## config.mk

```make
export PLATFORM = asap7
export DESIGN_NAME = sobel_frame_ctrl
export DESIGN_NICKNAME = d
export VERILOG_FILES = /design/src/rtl/sobel_pkg.sv /design/src/rtl/sobel_raster_cnt.sv /design/src/rtl/sobel_frame_ctrl.sv
export SDC_FILE = /design/constraint.sdc
export NUM_CORES = 1
export LEC_CHECK = 0
export BUFFER_PORTS_ARGS = -buffer_cell BUFx2_ASAP7_75t_R
export CAP_MARGIN = 10
export CORE_ASPECT_RATIO = 2
export CORE_MARGIN = 1.5
export CORE_UTILIZATION = 30
export CORNER = TC
export CTS_BUF_LIST = BUFx4_ASAP7_75t_R BUFx8_ASAP7_75t_R
export CTS_CLUSTER_DIAMETER = 50
export DETAILED_ROUTE_END_ITERATION = 6
export PLACE_DENSITY = 0.52
export SYNTH_ARGS = -nofsm -noshare
export SYNTH_HDL_FRONTEND = slang
export SYNTH_SLANG_ARGS = --single-unit
```

## constraint.sdc

```tcl
# times in ps, capacitances in fF
create_clock -name clk -period 840 [get_ports clk]
set_clock_uncertainty 15 [all_clocks]
set_input_delay 0 -clock clk [delete_from_list [all_inputs] [get_ports clk]]
set_output_delay 0 -clock clk [all_outputs]
set_load 10 [all_outputs]
```

## src/rtl/sobel_pkg.sv

```systemverilog
// Shared state encoding and default frame geometry for the Sobel frame controller.
package sobel_pkg;

    typedef enum logic [1:0] {
        ST_IDLE,
        ST_ACTIVE,
        ST_VBLANK,
        ST_DONE
    } state_t;

    localparam int DEF_H_DISP  = 180;
    localparam int DEF_V_DISP  = 180;
    localparam int DEF_H_BLANK = 20;
    localparam int DEF_V_BLANK = 4;
    localparam int DEF_H_SYNC  = 4;
    localparam int DEF_V_SYNC  = 2;
    localparam int DEF_ADDR_W  = 15;
    localparam int FRAME_CNT_W = 16;

endpackage

```

## src/rtl/sobel_raster_cnt.sv

```systemverilog
// Horizontal/vertical raster counters for one frame; held at zero while not enabled
// so every frame starts from the top-left position.
module sobel_raster_cnt
    import sobel_pkg::*;
#(
    parameter int H_TOT  = DEF_H_DISP + DEF_H_BLANK,
    parameter int V_TOT  = DEF_V_DISP + DEF_V_BLANK,
    parameter int V_DISP = DEF_V_DISP,
    parameter int HW     = $clog2(H_TOT + 1),
    parameter int VW     = $clog2(V_TOT + 1)
) (
    input  logic          clk,
    input  logic          rst,
    input  logic          i_en,
    output logic [HW-1:0] o_h_cnt,
    output logic [VW-1:0] o_v_cnt,
    output logic          o_line_wrap,
    output logic          o_act_end,
    output logic          o_frame_end
);

    localparam logic [HW-1:0] H_LAST     = HW'(H_TOT - 1);
    localparam logic [VW-1:0] V_LAST     = VW'(V_TOT - 1);
    localparam logic [VW-1:0] V_ACT_LAST = VW'(V_DISP - 1);

    logic [HW-1:0] r_h_cnt;
    logic [VW-1:0] r_v_cnt;
    logic          w_h_last;

    assign w_h_last = (r_h_cnt == H_LAST);

    always_ff @(posedge clk) begin
        if (rst || !i_en) begin
            r_h_cnt <= '0;
            r_v_cnt <= '0;
        end else if (w_h_last) begin
            r_h_cnt <= '0;
            r_v_cnt <= (r_v_cnt == V_LAST) ? '0 : r_v_cnt + VW'(1);
        end else begin
            r_h_cnt <= r_h_cnt + HW'(1);
        end
    end

    assign o_h_cnt     = r_h_cnt;
    assign o_v_cnt     = r_v_cnt;
    assign o_line_wrap = i_en && w_h_last;
    assign o_act_end   = o_line_wrap && (r_v_cnt == V_ACT_LAST);
    assign o_frame_end = o_line_wrap && (r_v_cnt == V_LAST);

endmodule

```

## src/rtl/sobel_frame_ctrl.sv

```systemverilog
// Frame sequencer: raster read addresses plus hsync/vsync/de delayed one cycle to match
// memory read latency. Define SOBEL_CTRL_CONT_MODE_EN for back-to-back frames.
module sobel_frame_ctrl
    import sobel_pkg::*;
#(
    parameter int H_DISP  = DEF_H_DISP,
    parameter int V_DISP  = DEF_V_DISP,
    parameter int H_BLANK = DEF_H_BLANK,
    parameter int V_BLANK = DEF_V_BLANK,
    parameter int H_SYNC  = DEF_H_SYNC,
    parameter int V_SYNC  = DEF_V_SYNC,
    parameter int ADDR_W  = DEF_ADDR_W
) (
    input  logic                   clk,
    input  logic                   rst,
    input  logic                   start,
    output logic                   busy,
    output logic                   done,
    output logic                   rd_en,
    output logic [ADDR_W-1:0]      rd_addr,
    output logic [FRAME_CNT_W-1:0] frame_cnt,
    output logic                   VGA_hsync,
    output logic                   VGA_vsync,
    output logic                   VGA_de
);

    localparam int H_TOT = H_DISP + H_BLANK;
    localparam int V_TOT = V_DISP + V_BLANK;
    localparam int HW    = $clog2(H_TOT + 1);
    localparam int VW    = $clog2(V_TOT + 1);

    localparam logic [HW-1:0] H_DISP_C = HW'(H_DISP);
    localparam logic [HW-1:0] HS_END   = HW'(H_DISP + H_SYNC);
    localparam logic [VW-1:0] VS_END   = VW'(V_DISP + V_SYNC);

    state_t r_state, w_state_nxt;

    logic [HW-1:0]          w_h_cnt;
    logic [VW-1:0]          w_v_cnt;
    logic                   w_run, w_line_wrap, w_act_end, w_frame_end;
    logic                   w_hsync, w_vsync, w_start_frame;
    logic [ADDR_W-1:0]      r_rd_addr;
    logic [FRAME_CNT_W-1:0] r_frame_cnt;
    logic                   r_de, r_hsync, r_vsync;

    assign w_run = (r_state == ST_ACTIVE) || (r_state == ST_VBLANK);

    sobel_raster_cnt #(
        .H_TOT  (H_TOT),
        .V_TOT  (V_TOT),
        .V_DISP (V_DISP),
        .HW     (HW),
        .VW     (VW)
    ) u_raster (
        .clk         (clk),
        .rst         (rst),
        .i_en        (w_run),
        .o_h_cnt     (w_h_cnt),
        .o_v_cnt     (w_v_cnt),
        .o_line_wrap (w_line_wrap),
        .o_act_end   (w_act_end),
        .o_frame_end (w_frame_end)
    );

    always_ff @(posedge clk) begin
        if (rst) r_state <= ST_IDLE;
        else     r_state <= w_state_nxt;
    end

    always_comb begin
        w_state_nxt   = r_state;
        busy          = 1'b1;
        done          = 1'b0;
        rd_en         = 1'b0;
        w_hsync       = 1'b0;
        w_vsync       = 1'b0;
        w_start_frame = 1'b0;
        case (r_state)
            ST_IDLE: begin
                busy = 1'b0;
                if (start) begin
                    w_state_nxt   = ST_ACTIVE;
                    w_start_frame = 1'b1;
                end
            end
            ST_ACTIVE: begin
                rd_en   = (w_h_cnt < H_DISP_C);
                w_hsync = (w_h_cnt >= H_DISP_C) && (w_h_cnt < HS_END);
                if (w_act_end) w_state_nxt = ST_VBLANK;
            end
            ST_VBLANK: begin
                w_hsync = (w_h_cnt >= H_DISP_C) && (w_h_cnt < HS_END);
                // Blank lines continue v_cnt from V_DISP, so the first V_SYNC of them sit below VS_END.
                w_vsync = (w_v_cnt < VS_END);
                if (w_frame_end) w_state_nxt = ST_DONE;
            end
            ST_DONE: begin
                done = 1'b1;
`ifdef SOBEL_CTRL_CONT_MODE_EN
                w_state_nxt   = ST_ACTIVE;
                w_start_frame = 1'b1;
`else
                w_state_nxt   = ST_IDLE;
`endif
            end
            default: w_state_nxt = ST_IDLE;
        endcase
    end

    always_ff @(posedge clk) begin
        if (rst || w_start_frame) r_rd_addr <= '0;
        else if (rd_en)           r_rd_addr <= r_rd_addr + ADDR_W'(1);
    end

    always_ff @(posedge clk) begin
        if (rst)                   r_frame_cnt <= '0;
        else if (r_state == ST_DONE) r_frame_cnt <= r_frame_cnt + FRAME_CNT_W'(1);
    end

    // One register stage so de/syncs line up with the memory's read data.
    always_ff @(posedge clk) begin
        if (rst) begin
            r_de    <= 1'b0;
            r_hsync <= 1'b0;
            r_vsync <= 1'b0;
        end else begin
            r_de    <= rd_en;
            r_hsync <= w_hsync;
            r_vsync <= w_vsync;
        end
    end

    assign rd_addr   = r_rd_addr;
    assign frame_cnt = r_frame_cnt;
    assign VGA_de    = r_de;
    assign VGA_hsync = r_hsync;
    assign VGA_vsync = r_vsync;

endmodule

```

## asap7_excerpts/config.mk

```make
# Some lines of asap7/config.mk
# The design's config.mk overrides what is set with ?=.
export DONT_USE_CELLS          = *x1p*_ASAP7* *xp*_ASAP7*
export DONT_USE_CELLS          += SDF* ICG*
export IO_PLACER_H             ?= M4
export IO_PLACER_V             ?= M5
export MIN_ROUTING_LAYER       ?= M2
export MIN_CLK_ROUTING_LAYER   ?= M4
export MAX_ROUTING_LAYER       ?= M7
```

## asap7_excerpts/tech.lef

```lef
# Some lines of asap7/lef/asap7_tech_1x_201209.lef
LAYER M1
  TYPE ROUTING ;
  DIRECTION VERTICAL ;
  PITCH 0.036 ;
  WIDTH 0.018 ;
END M1
LAYER M2
  TYPE ROUTING ;
  DIRECTION HORIZONTAL ;
  WIDTH 0.018 ;
  PITCH 0.045 0.036 ;
END M2
LAYER M3
  TYPE ROUTING ;
  DIRECTION VERTICAL ;
  PITCH 0.036 ;
  WIDTH 0.018 ;
END M3
LAYER M4
  TYPE ROUTING ;
  DIRECTION HORIZONTAL ;
  PITCH 0.048 ;
  WIDTH 0.024 ;
END M4
LAYER M5
  TYPE ROUTING ;
  DIRECTION VERTICAL ;
  PITCH 0.048 ;
  WIDTH 0.024 ;
END M5
LAYER M6
  TYPE ROUTING ;
  DIRECTION HORIZONTAL ;
  PITCH 0.064 ;
  WIDTH 0.032 ;
END M6
LAYER M7
  TYPE ROUTING ;
  DIRECTION VERTICAL ;
  PITCH 0.064 ;
  WIDTH 0.032 ;
  TYPE ROUTING ;
  DIRECTION VERTICAL ;
END M7
# Some lines of asap7/lef/asap7sc7p5t_28_R_1x_220121a.lef
SITE asap7sc7p5t
  CLASS CORE ;
  SIZE 0.054 BY 0.270 ;
END asap7sc7p5t
```

## asap7_excerpts/setRC.tcl

```tcl
# Some lines of asap7/setRC.tcl
# Resistance in kohm and capacitance in fF, per um of wire. Final timing uses extracted values instead.
set_layer_rc -layer M2 -resistance 4.62311E-02 -capacitance 1.84542E-01
set_layer_rc -layer M3 -resistance 3.63251E-02 -capacitance 1.53955E-01
set_layer_rc -layer M4 -resistance 2.03083E-02 -capacitance 1.89434E-01
set_layer_rc -layer M5 -resistance 1.93005E-02 -capacitance 1.71593E-01
set_layer_rc -layer M6 -resistance 1.18619E-02 -capacitance 1.76146E-01
set_layer_rc -layer M7 -resistance 1.25311E-02 -capacitance 1.47030E-01
set_wire_rc -signal -resistance 3.23151E-02 -capacitance 1.73323E-01
set_wire_rc -clock -resistance 5.13971E-02 -capacitance 1.44549E-01
```

## asap7_excerpts/cells.lib

```liberty
/* Parts of the Liberty data used for synthesis and timing (excerpt, values as in the source). It
   holds, for a selection of cell families, the type with the most total area after synthesis of run
   1. It also covers part of the worst setup path after synthesis of run 1. Delay tables are given
   for some arcs of that path, cut to the rows and columns near its slews and loads. Where several
   tables fit an arc's edges, the slowest sets its delay; tables that set no delay on this path are
   left out. Further tables are examples, with their first few index points only. All files have the
   units and conditions of the first. Everything else is left out. */
/* asap7/lib/NLDM/asap7sc7p5t_INVBUF_RVT_TT_nldm_220122.lib.gz */
library (asap7sc7p5t_INVBUF_RVT_TT_nldm_211120) {
  delay_model : table_lookup;
  capacitive_load_unit (1,ff);
  leakage_power_unit : "1pW";
  time_unit : "1ps";
  voltage_unit : "1V";
  nom_temperature : 25;
  nom_voltage : 0.7;
  operating_conditions (PVT_0P7V_25C) {
    process : 1;
    temperature : 25;
    voltage : 0.7;
  }
  lu_table_template (delay_template_7x7_x1) {
    variable_1 : input_net_transition;
    variable_2 : total_output_net_capacitance;
  }
  cell (BUFx2_ASAP7_75t_R) {
    area : 0.0729;
    pin (Y) {
      direction : output;
      function : "A";
      max_capacitance : 92.16;
      timing () {
        related_pin : "A";
        timing_sense : positive_unate;
        timing_type : combinational;
        cell_fall (delay_template_7x7_x1) {
          index_1 ("10, 20");
          index_2 ("1.44, 2.88, 5.76");
          values ( \
            "20.1543, 23.2247, 28.4881", \
            "23.8343, 26.8191, 32.0155" \
          );
        }
      }
    }
    pin (A) {
      direction : input;
      capacitance : 0.534279;
      rise_capacitance : 0.534279;
      fall_capacitance : 0.53423;
    }
  }
  cell (INVx1_ASAP7_75t_R) {
    area : 0.04374;
    leakage_power () {
      value : 51.1588;
    }
    pin (Y) {
      direction : output;
      function : "!A";
      max_capacitance : 46.08;
    }
    pin (A) {
      direction : input;
      capacitance : 0.619928;
      rise_capacitance : 0.619928;
      fall_capacitance : 0.619647;
    }
  }
}
/* asap7/lib/NLDM/asap7sc7p5t_OA_RVT_TT_nldm_211120.lib.gz */
library (asap7sc7p5t_OA_RVT_TT_nldm_211120) {
  lu_table_template (delay_template_7x7_x1) {
    variable_1 : input_net_transition;
    variable_2 : total_output_net_capacitance;
  }
  cell (OA211x2_ASAP7_75t_R) {
    area : 0.11664;
    pin (Y) {
      direction : output;
      function : "(A1 * B * C) + (A2 * B * C)";
      max_capacitance : 92.16;
      timing () {
        related_pin : "B";
        timing_sense : positive_unate;
        timing_type : combinational;
        when : "(A1 * !A2 * C)";
        cell_rise (delay_template_7x7_x1) {
          index_1 ("5, 10, 20");
          index_2 ("1.44, 2.88, 5.76");
          values ( \
            "26.8818, 31.0281, 37.9467", \
            "28.1596, 32.3016, 39.224", \
            "30.5514, 34.6914, 41.607" \
          );
        }
      }
    }
    pin (A1) {
      direction : input;
      capacitance : 0.488092;
      rise_capacitance : 0.483123;
      fall_capacitance : 0.488092;
    }
    pin (A2) {
      direction : input;
      capacitance : 0.516908;
      rise_capacitance : 0.516651;
      fall_capacitance : 0.516908;
    }
    pin (B) {
      direction : input;
      capacitance : 0.393812;
      rise_capacitance : 0.393812;
      fall_capacitance : 0.387549;
    }
    pin (C) {
      direction : input;
      capacitance : 0.404454;
      rise_capacitance : 0.404454;
      fall_capacitance : 0.395856;
    }
  }
}
/* asap7/lib/NLDM/asap7sc7p5t_SEQ_RVT_TT_nldm_220123.lib */
library (asap7sc7p5t_SEQ_RVT_TT_nldm_220123) {
  lu_table_template (delay_template_7x7) {
    variable_1 : input_net_transition;
    variable_2 : total_output_net_capacitance;
  }
  power_lut_template (passive_power_template_7x1) {
    variable_1 : input_transition_time;
  }
  cell (DFFHQNx1_ASAP7_75t_R) {
    area : 0.2916;
    leakage_power () {
      value : 229.737;
    }
    pin (QN) {
      direction : output;
      function : "IQN";
      max_capacitance : 46.08;
      timing () {
        related_pin : "CLK";
        timing_sense : non_unate;
        timing_type : rising_edge;
        cell_fall (delay_template_7x7) {
          index_1 ("5, 10");
          index_2 ("2.88, 5.76, 11.52");
          values ( \
            "58.9449, 71.3712, 92.0028", \
            "60.6831, 73.1098, 93.7363" \
          );
        }
      }
    }
    pin (CLK) {
      direction : input;
      capacitance : 0.474736;
      rise_capacitance : 0.474467;
      fall_capacitance : 0.474736;
      internal_power () {
        when : "(!D * !QN)";
        fall_power (passive_power_template_7x1) {
          index_1 ("5, 10");
          values ( \
            "0.573837, 0.570405" \
          );
        }
      }
    }
    pin (D) {
      direction : input;
      capacitance : 0.558822;
      rise_capacitance : 0.558822;
      fall_capacitance : 0.555706;
    }
    ff (IQN,IQNN) {
      clocked_on : "CLK";
      next_state : "!D";
    }
  }
}
/* asap7/lib/NLDM/asap7sc7p5t_SIMPLE_RVT_TT_nldm_211120.lib.gz */
library (asap7sc7p5t_SIMPLE_RVT_TT_nldm_211120) {
  lu_table_template (delay_template_7x7_x1) {
    variable_1 : input_net_transition;
    variable_2 : total_output_net_capacitance;
  }
  cell (AND3x1_ASAP7_75t_R) {
    area : 0.08748;
    leakage_power () {
      value : 100.76;
    }
    pin (Y) {
      direction : output;
      function : "(A * B * C)";
      max_capacitance : 46.08;
    }
    pin (A) {
      direction : input;
      capacitance : 0.589755;
      rise_capacitance : 0.589102;
      fall_capacitance : 0.589755;
    }
    pin (B) {
      direction : input;
      capacitance : 0.553015;
      rise_capacitance : 0.553015;
      fall_capacitance : 0.541101;
    }
    pin (C) {
      direction : input;
      capacitance : 0.55229;
      rise_capacitance : 0.55229;
      fall_capacitance : 0.539277;
    }
  }
  cell (OR4x1_ASAP7_75t_R) {
    area : 0.10206;
    pin (Y) {
      direction : output;
      function : "(A) + (B) + (C) + (D)";
      max_capacitance : 46.08;
      timing () {
        related_pin : "C";
        timing_sense : positive_unate;
        timing_type : combinational;
        cell_fall (delay_template_7x7_x1) {
          index_1 ("10, 20, 40");
          index_2 ("0.72, 1.44, 2.88");
          values ( \
            "37.0221, 41.0928, 47.6996", \
            "39.0437, 43.1296, 49.7185", \
            "42.902, 46.9748, 53.553" \
          );
        }
      }
    }
    pin (A) {
      direction : input;
      capacitance : 0.596175;
      rise_capacitance : 0.596175;
      fall_capacitance : 0.592498;
    }
    pin (B) {
      direction : input;
      capacitance : 0.551855;
      rise_capacitance : 0.541074;
      fall_capacitance : 0.551855;
    }
    pin (C) {
      direction : input;
      capacitance : 0.547777;
      rise_capacitance : 0.537029;
      fall_capacitance : 0.547777;
    }
    pin (D) {
      direction : input;
      capacitance : 0.567232;
      rise_capacitance : 0.554792;
      fall_capacitance : 0.567232;
    }
  }
  cell (OR5x1_ASAP7_75t_R) {
    area : 0.11664;
    pin (Y) {
      direction : output;
      function : "(A) + (B) + (C) + (D) + (E)";
      max_capacitance : 46.08;
      timing () {
        related_pin : "D";
        timing_sense : positive_unate;
        timing_type : combinational;
        cell_fall (delay_template_7x7_x1) {
          index_1 ("20, 40");
          index_2 ("0.72, 1.44, 2.88");
          values ( \
            "47.8468, 52.3726, 59.6515", \
            "51.3961, 55.9351, 63.1926" \
          );
        }
      }
    }
    pin (A) {
      direction : input;
      capacitance : 0.516661;
      rise_capacitance : 0.516661;
      fall_capacitance : 0.515297;
    }
    pin (B) {
      direction : input;
      capacitance : 0.469667;
      rise_capacitance : 0.458156;
      fall_capacitance : 0.469667;
    }
    pin (C) {
      direction : input;
      capacitance : 0.468006;
      rise_capacitance : 0.456165;
      fall_capacitance : 0.468006;
    }
    pin (D) {
      direction : input;
      capacitance : 0.468636;
      rise_capacitance : 0.457041;
      fall_capacitance : 0.468636;
    }
    pin (E) {
      direction : input;
      capacitance : 0.505944;
      rise_capacitance : 0.493509;
      fall_capacitance : 0.505944;
    }
  }
  cell (XOR2x2_ASAP7_75t_R) {
    area : 0.16038;
    pin (Y) {
      direction : output;
      function : "(A * !B) + (!A * B)";
      max_capacitance : 92.16;
      timing () {
        related_pin : "B";
        timing_sense : negative_unate;
        timing_type : combinational;
        when : "A";
        cell_rise (delay_template_7x7_x1) {
          index_1 ("5, 10, 20");
          index_2 ("1.44, 2.88");
          values ( \
            "32.5345, 36.3248", \
            "34.2749, 38.0655", \
            "37.7394, 41.5295" \
          );
        }
      }
    }
    pin (A) {
      direction : input;
      capacitance : 0.920837;
      rise_capacitance : 0.839147;
      fall_capacitance : 0.920837;
    }
    pin (B) {
      direction : input;
      capacitance : 0.972031;
      rise_capacitance : 0.972031;
      fall_capacitance : 0.964337;
    }
  }
}
```

# The excerpt's cells in the synthesized netlist of run 1
# synth_cells_by_type
cell	count	total_area_um2
DFFHQNx1	52	15.163
AND3x1	28	2.449
INVx1	47	2.056
OR4x1	11	1.123
OR5x1	8	0.933
OA211x2	7	0.816
XOR2x2	4	0.642
BUFx2	8	0.583
other types (21)	117	11.970
total	282	35.736

# Slew, load and delay along the worst setup path after synthesis of run 1
# OpenSTA, ideal clock, no wires.
# synth_path_start
kind	reg-to-reg
launch_clk_at_ps	0.0
# synth_arcs
cell	pins	edges	input_slew_ps	fanout	load_cap_fF	arc_delay_ps
DFFHQNx1	CLK -> QN	rise -> fall	0.0	5	3.67	60.6
OR3x1	A -> Y	fall -> fall	40.0	5	3.83	48.2
OR5x1	D -> Y	fall -> fall	32.5	1	0.53	48.9
BUFx2	A -> Y	fall -> fall	14.8	7	4.71	28.3
OR4x1	C -> Y	fall -> fall	20.3	2	1.51	43.5
XOR2x2	B -> Y	fall -> rise	19.8	1	0.39	34.9
OA211x2	B -> Y	rise -> rise	8.6	1	0.56	25.3
# synth_path_end
arrival_ps	289.6
required_time_ps	804.9
path_slack_ps	515.3

==> flow_summary.yaml, run 1 <==
run_status:
  run_status: "finished clean"
power:
  switch_share_pct: 27.29
  pleak_nw: 38.29
  comb_power_share_pct: 10.1
  power_report.internal_total_mw: 0.09089
  ir_worst_vdd_uv: 779.8
  switching_power_mw: 0.03413
  power_share_of_the_clock_group_pct: 29.5
  power_share_of_the_sequential_group_pct: 60.5
  total_power_density_per_cell_area_mw_per_mm2: 2953
clocking:
  cts_setup_buffers: 0
  cts_hold_buf: 7
  tritoncts_clock_tree: "done"
  post_cts_resize_count: 0
  clk_transition_reported_paths_ps: 29
  clock_latency_at_the_later_pin_of_the_worst_skew_pair_ps: 60
  cts_buffer_depth: 2
  cts_sinks: 52
  cts_made_buffers: 5
  number_of_levels_in_the_clock_h_tree: 2
  ctsRootBufferMaster: "BUFx4"
placed_design:
  detailedPlacementHpwl_um: 505.5
  place_worst_setup_slack_ps: 493.3
  dp.cells: 424
  gpl.final_weighted_congestion: 0.4975
  port-buffer-count: 39
  placed_cell_area_um2: 41.12
worst_setup_path:
  rr_worst_depth: 5
  cp-end-kind: "register"
  worstSetupEndpoint: "rd_addr[14]$_SDFFE_PP0P_"
  criticalPathCategory: "reg -> reg"
  setup.reg_to_reg.worst_slack_ps: 492
  worst_ep_arrival_time_ps: 382
  timing.rr.end: "rd_addr[14]$_SDFFE_PP0P_"
  crit_path_launch_type: "register"
  crit_required_ps: 873
  critical_path_start: "u_raster.o_h_cnt[3]$_SDFF_PP0_"
  critical_path_peak_fanout: 18
  worstReg2RegStart: "u_raster.o_h_cnt[3]$_SDFF_PP0_"
synth:
  post_synth_instance_area_um2: 35.74
  seq_area_frac_synth_pct: 42.43
  postSynthRegisterBits: 52
  ys_warn_count: 1
  synth_flop_cell: "DFFHQNx1"
  library_cells_used_by_synthesis: 29
  synth_area_per_cell_um2: 0.1267
  synthesis.nets: 285
  asyncSetResetFlopFracSynth_pct: 0
  synthesis.instances: 282
route:
  routed_wirelength_um: 661
  route.antenna.remaining_nets: 0
  detail_route.first_pass.iterations: 2
  via_to_cell_ratio: 5.497
  detail_route.drc_violations: 0
  post_drt_wl_per_cell_um: 1.506
  detail_route.iter0.violations: 46
  dr_total_vias: 2413
cells_and_area:
  mostFrequentLayoutCells: "DFFHQNx1 (52), INVx1 (47), BUFx2 (46)"
  final_core_utilization_pct: 36.53
  nNetsFinal: 329
  layout.filler_cells: 622
  finalInstanceArea_um2: 42.35
  layoutNonFillerInstCount: 439
  insertedDiodeCount: 0
  most_common_cell_after_layout_fill_and_taps_aside: "DFFHQNx1"
  syn_to_final_growth_pct: 18.52
  drive_gt1_share_pct: 33.33
timing:
  final_min_period_over_clock_period_pct: 41.44
  timing_worst_slew_pin_value_ps: 159.8
  fin_crit_ps: 348.1
  grt_setup_unrepaired: "no"
  final_number_of_max_transition_violations: 0
  slew-limit-headroom_pct: 50.07
  finalHoldViolations: 0
  setup-tns-final_ps: 0
  setup_slack_ps: 491.9
  finalSetupViolCount: 0
  fmax_ghz: 2.873
floorplanning:
  rows: 56
  design.die.area_um2: 197.6
  start_util_pct: 30.82
  dieHeight_um: 18.43
  core_area_um2: 115.9
  floorplan.io_pins: 40
  die_x_um: 10.72
global_route:
  largest_net_degree_at_the_start_of_global_routing: 20
  grt_util_m4_pct: 1.413
  grt-busiest-layer: "M3"
  global_route.usage.total_pct: 4.257
  grt_util_m3_pct: 9.192
  global_route.overflow_total: 0
  vias_in_the_first_global_route: 2357
  grt_first_pass_wirelength_mm: 1.088
  grt.m2_usage_pct: 8.362
worst_hold_path:
  timing.hold.worst.class: "in -> reg"
flow_run:
  drv.max_cap_violation_count: 0
## registers in the layout, indices dropped and copies added (netlist names)
register / flops
VGA_hsync: 1
VGA_de: 1
frame_cnt: 16
rd_addr: 15
VGA_vsync: 1
u_raster.o_h_cnt: 8
u_raster.o_v_cnt: 8
r_state: 2
## worst min-delay path by stage
stage,from,end,slack [ps],depth (start not counted)
3_5_place_dp,rst,r_state[0]$_SDFFE_PP0P_,5,2
2_1_floorplan,rst,r_state[0]$_SDFFE_PP0P_,-20,1
5_1_grt,start,r_state[0]$_SDFFE_PP0P_,12,7
4_1_cts,start,r_state[0]$_SDFFE_PP0P_,11,7
6_report,start,r_state[0]$_SDFFE_PP0P_,13,7
3_3_place_gp,rst,r_state[0]$_SDFFE_PP0P_,5,2
## Yosys cell counts, drive strengths merged, types with 3 or more instances
cell type / instances / share of area (%)
AND3: 30 / 7.4
OR2: 9 / 2.2
AOI21: 5 / 1.6
OA21: 6 / 1.7
INV: 47 / 5.8
BUF: 9 / 2.0
OR4: 12 / 3.5
OAI21: 12 / 3.9
OA211: 7 / 2.3
OR3: 18 / 4.4
NAND2: 18 / 4.4
XNOR2: 7 / 3.2
NOR2: 6 / 1.5
NOR3: 3 / 1.3
OR5: 8 / 2.6
AO21: 5 / 1.2
DFFHQN: 52 / 42
AND2: 19 / 4.8
XOR2: 4 / 1.8
## routing by layer
layer | vias to the layer above | wire length [um] | part of all wire, %
M1 | 1027 | - | -
M2 | 1271 | 256 | 39
M3 | 92 | 351 | 53
M4 | 23 | 31 | 4.7
M5 | 0 | 21 | 3.2
M6 | 0 | 0 | 0
M7 | - | 0 | 0
## per-stage QoR
| step | hold slack, ps | power (mW) |
|---|---|---|
| 6_report | 13.26 | 0.1251 |
| 3_3_place_gp | 5.103 | 0.09097 |
| 3_5_place_dp | 4.582 | 0.09096 |
| 5_1_grt | 12.42 | 0.1294 |
| 4_1_cts | 11.45 | 0.1266 |
| 2_1_floorplan | -20.29 | 0.08939 |
## power groups by stage
stage | combinational (mW) | sequential [mW] | clock, mW
after floorplan | 0.0110 | 0.0784 | 0
after global placement | 0.0121 | 0.0788 | 0
after detailed placement | 0.0121 | 0.0789 | 0
after CTS | 0.0127 | 0.0756 | 0.0382
after global routing | 0.0132 | 0.0757 | 0.0405
final | 0.0126 | 0.0756 | 0.0369
## kinds of logic after synthesis
family | synth area share [%]
AO/OA/AOI/OAI | 11.59
AND/OR/NAND/NOR | 33.21
buffers and inverters | 7.793
XOR/XNOR | 4.978
flip-flops | 42.43
## cell type report
| class | count | area, um^2 | share of cell area, % |
|---|---|---|---|
| multi-input combinational | 174 | 17.79 | 42.00 |
| clock inverter | 3 | 0.2187 | 0.5164 |
| timing repair buffer | 46 | 3.353 | 7.917 |
| clock buffer | 5 | 0.5103 | 1.205 |
| inverter | 47 | 2.056 | 4.854 |
| tap | 112 | 3.266 | 7.711 |
| sequential | 52 | 15.16 | 35.80 |
## critical path: stages, from the launching register on
cell      delay (ps)
DFFHQNx1          72
AND2x2            30
OR5x1             62
NAND2x1           83
OA21x2            47
OA21x2            22
Note: power is estimated with default switching activity, not from simulation.
==> inputs of run 2 (changes only) <==
--- a/config.mk
+++ b/config.mk
@@ -14,7 +14,7 @@
 export CTS_BUF_LIST = BUFx4_ASAP7_75t_R BUFx8_ASAP7_75t_R
 export CTS_CLUSTER_DIAMETER = 50
 export DETAILED_ROUTE_END_ITERATION = 6
-export PLACE_DENSITY = 0.52
+export PLACE_DENSITY = 0.54
 export SYNTH_ARGS = -nofsm -noshare
 export SYNTH_HDL_FRONTEND = slang
 export SYNTH_SLANG_ARGS = --single-unit
==> constraint.sdc (replaced) <==
# times in ps, capacitances in fF
create_clock -name clk -period 289 [get_ports clk]
set_clock_uncertainty 15 [all_clocks]
set_input_delay 0 -clock clk [delete_from_list [all_inputs] [get_ports clk]]
set_output_delay 0 -clock clk [all_outputs]
set_load 10 [all_outputs]
==> run 2 against run 1 <==
Effect of this change:
- non-clock buffer count rose by 38
- die area unchanged
- worst hold slack got worse by 9.3 ps
- highest routed layer unchanged
- critical path type unchanged
- critical endpoint is now frame_cnt[14]$_SDFFE_PP0P_
==> flow_summary.yaml, run 2 (same netlist as run 1, synthesis figures left out) <==
clocking:
  cts_sinks: 52
  number_of_levels_in_the_clock_h_tree: 2
  cts_made_buffers: 5
  clock_latency_at_the_later_pin_of_the_worst_skew_pair_ps: 60
  tritoncts_clock_tree: "done"
  ctsRootBufferMaster: "BUFx4"
  clk_transition_reported_paths_ps: 27
  cts_buffer_depth: 2
floorplanning:
  floorplan.io_pins: 40
  die_x_um: 10.72
  dieHeight_um: 18.43
  rows: 56
  start_util_pct: 30.82
  design.die.area_um2: 197.6
  core_area_um2: 115.9
placed_design:
  gpl.final_weighted_congestion: 0.5006
  dp.cells: 455
  place_worst_setup_slack_ps: -13.14
  port-buffer-count: 39
  detailedPlacementHpwl_um: 558.3
  placed_cell_area_um2: 43.94
cells_and_area:
  finalInstanceArea_um2: 46.04
  layoutNonFillerInstCount: 477
  final_core_utilization_pct: 39.71
  nNetsFinal: 367
  insertedDiodeCount: 0
  most_common_cell_after_layout_fill_and_taps_aside: "DFFHQNx1"
  syn_to_final_growth_pct: 28.84
  layout.filler_cells: 612
  drive_gt1_share_pct: 40.82
  largest_reg_flops: 16
  mostFrequentLayoutCells: "DFFHQNx1 (52), INVx1 (47), BUFx2 (45)"
route:
  detail_route.drc_violations: 0
  wl_m2_um: 244
  detail_route.iter0.violations: 49
  m4_length_um: 34
  route.antenna.remaining_nets: 0
  via_to_cell_ratio: 5.419
  post_drt_wl_per_cell_um: 1.486
  routed_wirelength_um: 709
  dr_wl_m3_um: 409
  detail_route.first_pass.iterations: 2
  dr_total_vias: 2585
power:
  power_report.internal_total_mw: 0.2762
  pleak_nw: 46.85
  power_share_of_the_sequential_group_pct: 58.5
  ir_worst_vdd_uv: 2531
  power_share_of_the_clock_group_pct: 30.2
  switch_share_pct: 25.76
  comb_power_share_pct: 11.3
  switching_power_mw: 0.09588
  total_power_density_per_cell_area_mw_per_mm2: 8083
  design_power_total_mw: 0.3722
timing:
  hold_slack_ps: 3.914
  grt_setup_unrepaired: "yes"
  setup_slack_ps: 1.758
  final_min_period_over_clock_period_pct: 99.39
  final_number_of_max_transition_violations: 0
  timing_worst_slew_pin_value_ps: 106.8
  setup-tns-final_ps: 0
  fmax_ghz: 3.481
  finalHoldViolations: 0
  finalSetupViolCount: 0
  slew-limit-headroom_pct: 66.62
  fin_crit_ps: 287.2
worst_hold_path:
  worst_hold_startpoint: "rst"
  timing.hold.worst.class: "in -> reg"
worst_setup_path:
  crit_path_launch_type: "register"
  critical_path_peak_fanout: 5
  worstReg2RegStart: "frame_cnt[1]$_SDFFE_PP0P_"
  cp-end-kind: "register"
  criticalPathCategory: "reg -> reg"
  critical_path_start: "frame_cnt[1]$_SDFFE_PP0P_"
  worst_ep_arrival_time_ps: 320
  crit_required_ps: 321
flow_run:
  drv.max_cap_violation_count: 0
run_status:
  run_status: "finished clean"
global_route:
  grt_first_pass_wirelength_mm: 1.172
  vias_in_the_first_global_route: 2626
  global_route.usage.total_pct: 4.584
  global_route.overflow_total: 0
  largest_net_degree_at_the_start_of_global_routing: 19
==> run 2: cell types whose count changed in the layout (fill, tap and decap cells not counted), sizes merged <==
| cell | previous run | this run |
|---|---|---|
| BUF | 51 | 90 |
| INV | 50 | 49 |
==> run 2: final timing paths <==
kind	endpoint	slack, ps	cells past startpoint
max	frame_cnt[14]$_SDFFE_PP0P_	2	5
min	r_state[0]$_SDFFE_PP0P_	4	6
min reg2reg	rd_addr[11]$_SDFFE_PP0P_	41	1
max reg2reg	frame_cnt[14]$_SDFFE_PP0P_	2	5
==> run 2: area by class of cell <==
type | count | area [um^2] | share of cell area (%)
inverter | 47 | 2.056 | 4.465
sequential | 52 | 15.16 | 32.93
clock inverter | 2 | 0.1166 | 0.2533
tap | 112 | 3.266 | 7.093
multi-input combinational | 174 | 17.86 | 38.79
timing repair buffer | 84 | 6.896 | 14.98
clock buffer | 6 | 0.6853 | 1.488
==> run 2: per-layer routing <==
| layer | GRT usage [%] | part of all wire (%) |
|---|---|---|
| M2 | 8.094 | 34 |
| M4 | 1.247 | 4.8 |
| M7 | 0 | 0 |
| M6 | 0 | 0 |
| M3 | 10.94 | 58 |
| M5 | 1.571 | 2.8 |
==> run 2: worst max-delay path, cell delays in order (launching register included) <==
cell	delay (ps)
DFFHQNx1	59
OR5x1	52
OR4x2	54
OR5x1	55
NAND2x1	14
AND3x2	28
==> run 2: what timing repair did <==
action                                 CTS  global route
setup endpoints to repair                9            13
endpoints found under the hold margin   34             0
pin swaps                                2            11
setup buffers                            3             4
hold buffers                             7             0
gates resized for setup                  2             2
==> run 2: power groups by stage <==
stage | logic (mW) | clock network, mW | registers [mW]
after floorplan | 0.0327 | 0 | 0.228
after global placement | 0.0391 | 0 | 0.228
after detailed placement | 0.0391 | 0 | 0.228
after CTS | 0.0425 | 0.115 | 0.218
after global routing | 0.0445 | 0.121 | 0.218
final | 0.0422 | 0.112 | 0.218
==> inputs of run 3 (changes only) <==
--- a/config.mk
+++ b/config.mk
@@ -15,6 +15,7 @@
 export CTS_CLUSTER_DIAMETER = 50
 export DETAILED_ROUTE_END_ITERATION = 6
 export PLACE_DENSITY = 0.54
+export REMOVE_ABC_BUFFERS = 1
 export SYNTH_ARGS = -nofsm -noshare
 export SYNTH_HDL_FRONTEND = slang
 export SYNTH_SLANG_ARGS = --single-unit
==> run 3 against run 2 <==
Effect of this change:
- flip-flop and latch count unchanged
- wire length decreased by 3.0%
- critical path depth unchanged
- clock power about the same
- cell area increased by 1.5%
- combinational power increased by 13%
- non-clock buffer count increased by 6
- global-route usage decreased by 0.16 points
- die area unchanged
- fmax decreased by 0.11%
- first-iteration DRC count increased by 6.1%
- critical path type unchanged
==> flow_summary.yaml, run 3 (same netlist as run 1, synthesis figures left out) <==
power:
  comb_power_share_pct: 12.6
  total_power_density_per_cell_area_mw_per_mm2: 8086
  ir_worst_vdd_uv: 2299
  pleak_nw: 48.03
  switching_power_mw: 0.1048
  power_report.internal_total_mw: 0.2730
  switch_share_pct: 27.73
  power_share_of_the_sequential_group_pct: 57.5
  power_share_of_the_clock_group_pct: 29.9
worst_setup_path:
  criticalPathCategory: "reg -> reg"
  crit_required_ps: 324
  crit_path_launch_type: "register"
  worst_ep_arrival_time_ps: 323
  setup.reg_to_reg.worst_slack_ps: 1
  critical_path_peak_fanout: 6
  cp-end-kind: "register"
route:
  via_to_cell_ratio: 5.317
  route.antenna.remaining_nets: 0
  dr_total_vias: 2568
  detail_route.first_pass.iterations: 4
  post_drt_wl_per_cell_um: 1.424
  detail_route.iter0.violations: 52
  detail_route.drc_violations: 0
  routed_wirelength_um: 688
timing:
  final_min_period_over_clock_period_pct: 99.50
  slew-limit-headroom_pct: 66.94
  final_number_of_max_transition_violations: 0
  finalHoldViolations: 0
  grt_setup_unrepaired: "yes"
  finalSetupViolCount: 0
  setup-tns-final_ps: 0
  fin_crit_ps: 287.6
  fmax_ghz: 3.477
  hold_slack_ps: 12.31
  timing_worst_slew_pin_value_ps: 105.8
clocking:
  cts_made_buffers: 5
  number_of_levels_in_the_clock_h_tree: 2
  cts_buffer_depth: 2
  cts_sinks: 52
  clock_latency_at_the_later_pin_of_the_worst_skew_pair_ps: 61
  clk_transition_reported_paths_ps: 32
  ctsRootBufferMaster: "BUFx4"
  tritoncts_clock_tree: "done"
placed_design:
  detailedPlacementHpwl_um: 536.2
  port-buffer-count: 39
  gpl.final_weighted_congestion: 0.5145
  placed_cell_area_um2: 43.97
cells_and_area:
  finalInstanceArea_um2: 46.73
  nNetsFinal: 373
  insertedDiodeCount: 0
  syn_to_final_growth_pct: 30.76
  layout.filler_cells: 646
  mostFrequentLayoutCells: "DFFHQNx1 (52), INVx1 (47), BUFx2 (46)"
  largest_reg_flops: 16
  most_common_cell_after_layout_fill_and_taps_aside: "DFFHQNx1"
  drive_gt1_share_pct: 41.51
floorplanning:
  floorplan.io_pins: 40
  dieHeight_um: 18.43
  rows: 56
  core_area_um2: 115.9
  die_x_um: 10.72
  design.die.area_um2: 197.6
  start_util_pct: 30.82
global_route:
  largest_net_degree_at_the_start_of_global_routing: 19
  global_route.overflow_total: 0
  grt_first_pass_wirelength_mm: 1.136
  vias_in_the_first_global_route: 2534
  global_route.usage.total_pct: 4.424
run_status:
  run_status: "finished clean"
worst_hold_path:
  timing.hold.worst.class: "in -> reg"
flow_run:
  drv.max_cap_violation_count: 0
==> run 3: changes by cell type in the layout (fill, tap and decap cells not counted), sizes merged <==
cell,change
BUF,+5
INV,+1
==> run 3: stage by stage <==
step	util (%)	cells	power, mW	worst slack, ps
floorplan	-	273	0.2570	-37.89
global placement	37.93	456	0.2673	1.185
detailed placement	37.93	456	0.2674	-3.207
CTS	39.31	473	0.3766	-0.7113
global route	40.30	483	0.3895	-5.104
finish	40.30	483	0.3778	1.435
==> run 3: timing repair <==
| action | in CTS | in global routing |
|---|---|---|
| hold buffers | 8 | 0 |
| endpoints found under the setup margin | 2 | 7 |
| hold endpoints to repair | 37 | 0 |
| setup buffers | 2 | 10 |
| pin swaps | 1 | 10 |
| gates resized for setup | 5 | 3 |
==> run 3: layer usage <==
| layer | share of wire, % | GRT usage, % | wire [um] |
|---|---|---|---|
| M7 | 0 | 0 | 0 |
| M6 | 0 | 0 | 0 |
| M5 | 3.2 | 1.714 | 22 |
| M4 | 4.5 | 1.268 | 31 |
| M3 | 57 | 10.13 | 389 |
| M2 | 35 | 8.120 | 244 |
==> run 3: worst paths after layout <==
path,from,to,cells after the start
worst min register to register,rd_addr[11]$_SDFFE_PP0P_,rd_addr[11]$_SDFFE_PP0P_,1
worst max-delay path,frame_cnt[1]$_SDFFE_PP0P_,frame_cnt[14]$_SDFFE_PP0P_,5
worst min-delay path,start,r_state[0]$_SDFFE_PP0P_,7
worst max register to register,frame_cnt[1]$_SDFFE_PP0P_,frame_cnt[14]$_SDFFE_PP0P_,5
==> run 3: worst max-delay path: stages, from the launching register on <==
cell and delay, ps:
DFFHQNx1 57, OR5x1 51, OR4x2 57, OR5x1 55
NAND2x1 14, AND3x2 29
==> run 3: power groups by stage <==
stage	clock network, mW	registers, mW	logic, mW
after global placement	0	0.227	0.0402
after floorplan	0	0.229	0.0283
after CTS	0.116	0.217	0.0432
final	0.113	0.217	0.0475
after global routing	0.122	0.218	0.0499
after detailed placement	0	0.227	0.0403
==> run 3: cell type report <==
type / instances / area (um^2) / area share (%)
sequential: 52 / 15.16 / 32.45
clock buffer: 5 / 0.5103 / 1.092
clock inverter: 3 / 0.2770 / 0.5928
tap: 112 / 3.266 / 6.989
inverter: 47 / 2.056 / 4.399
timing repair buffer: 90 / 7.552 / 16.16
multi-input combinational: 174 / 17.90 / 38.32
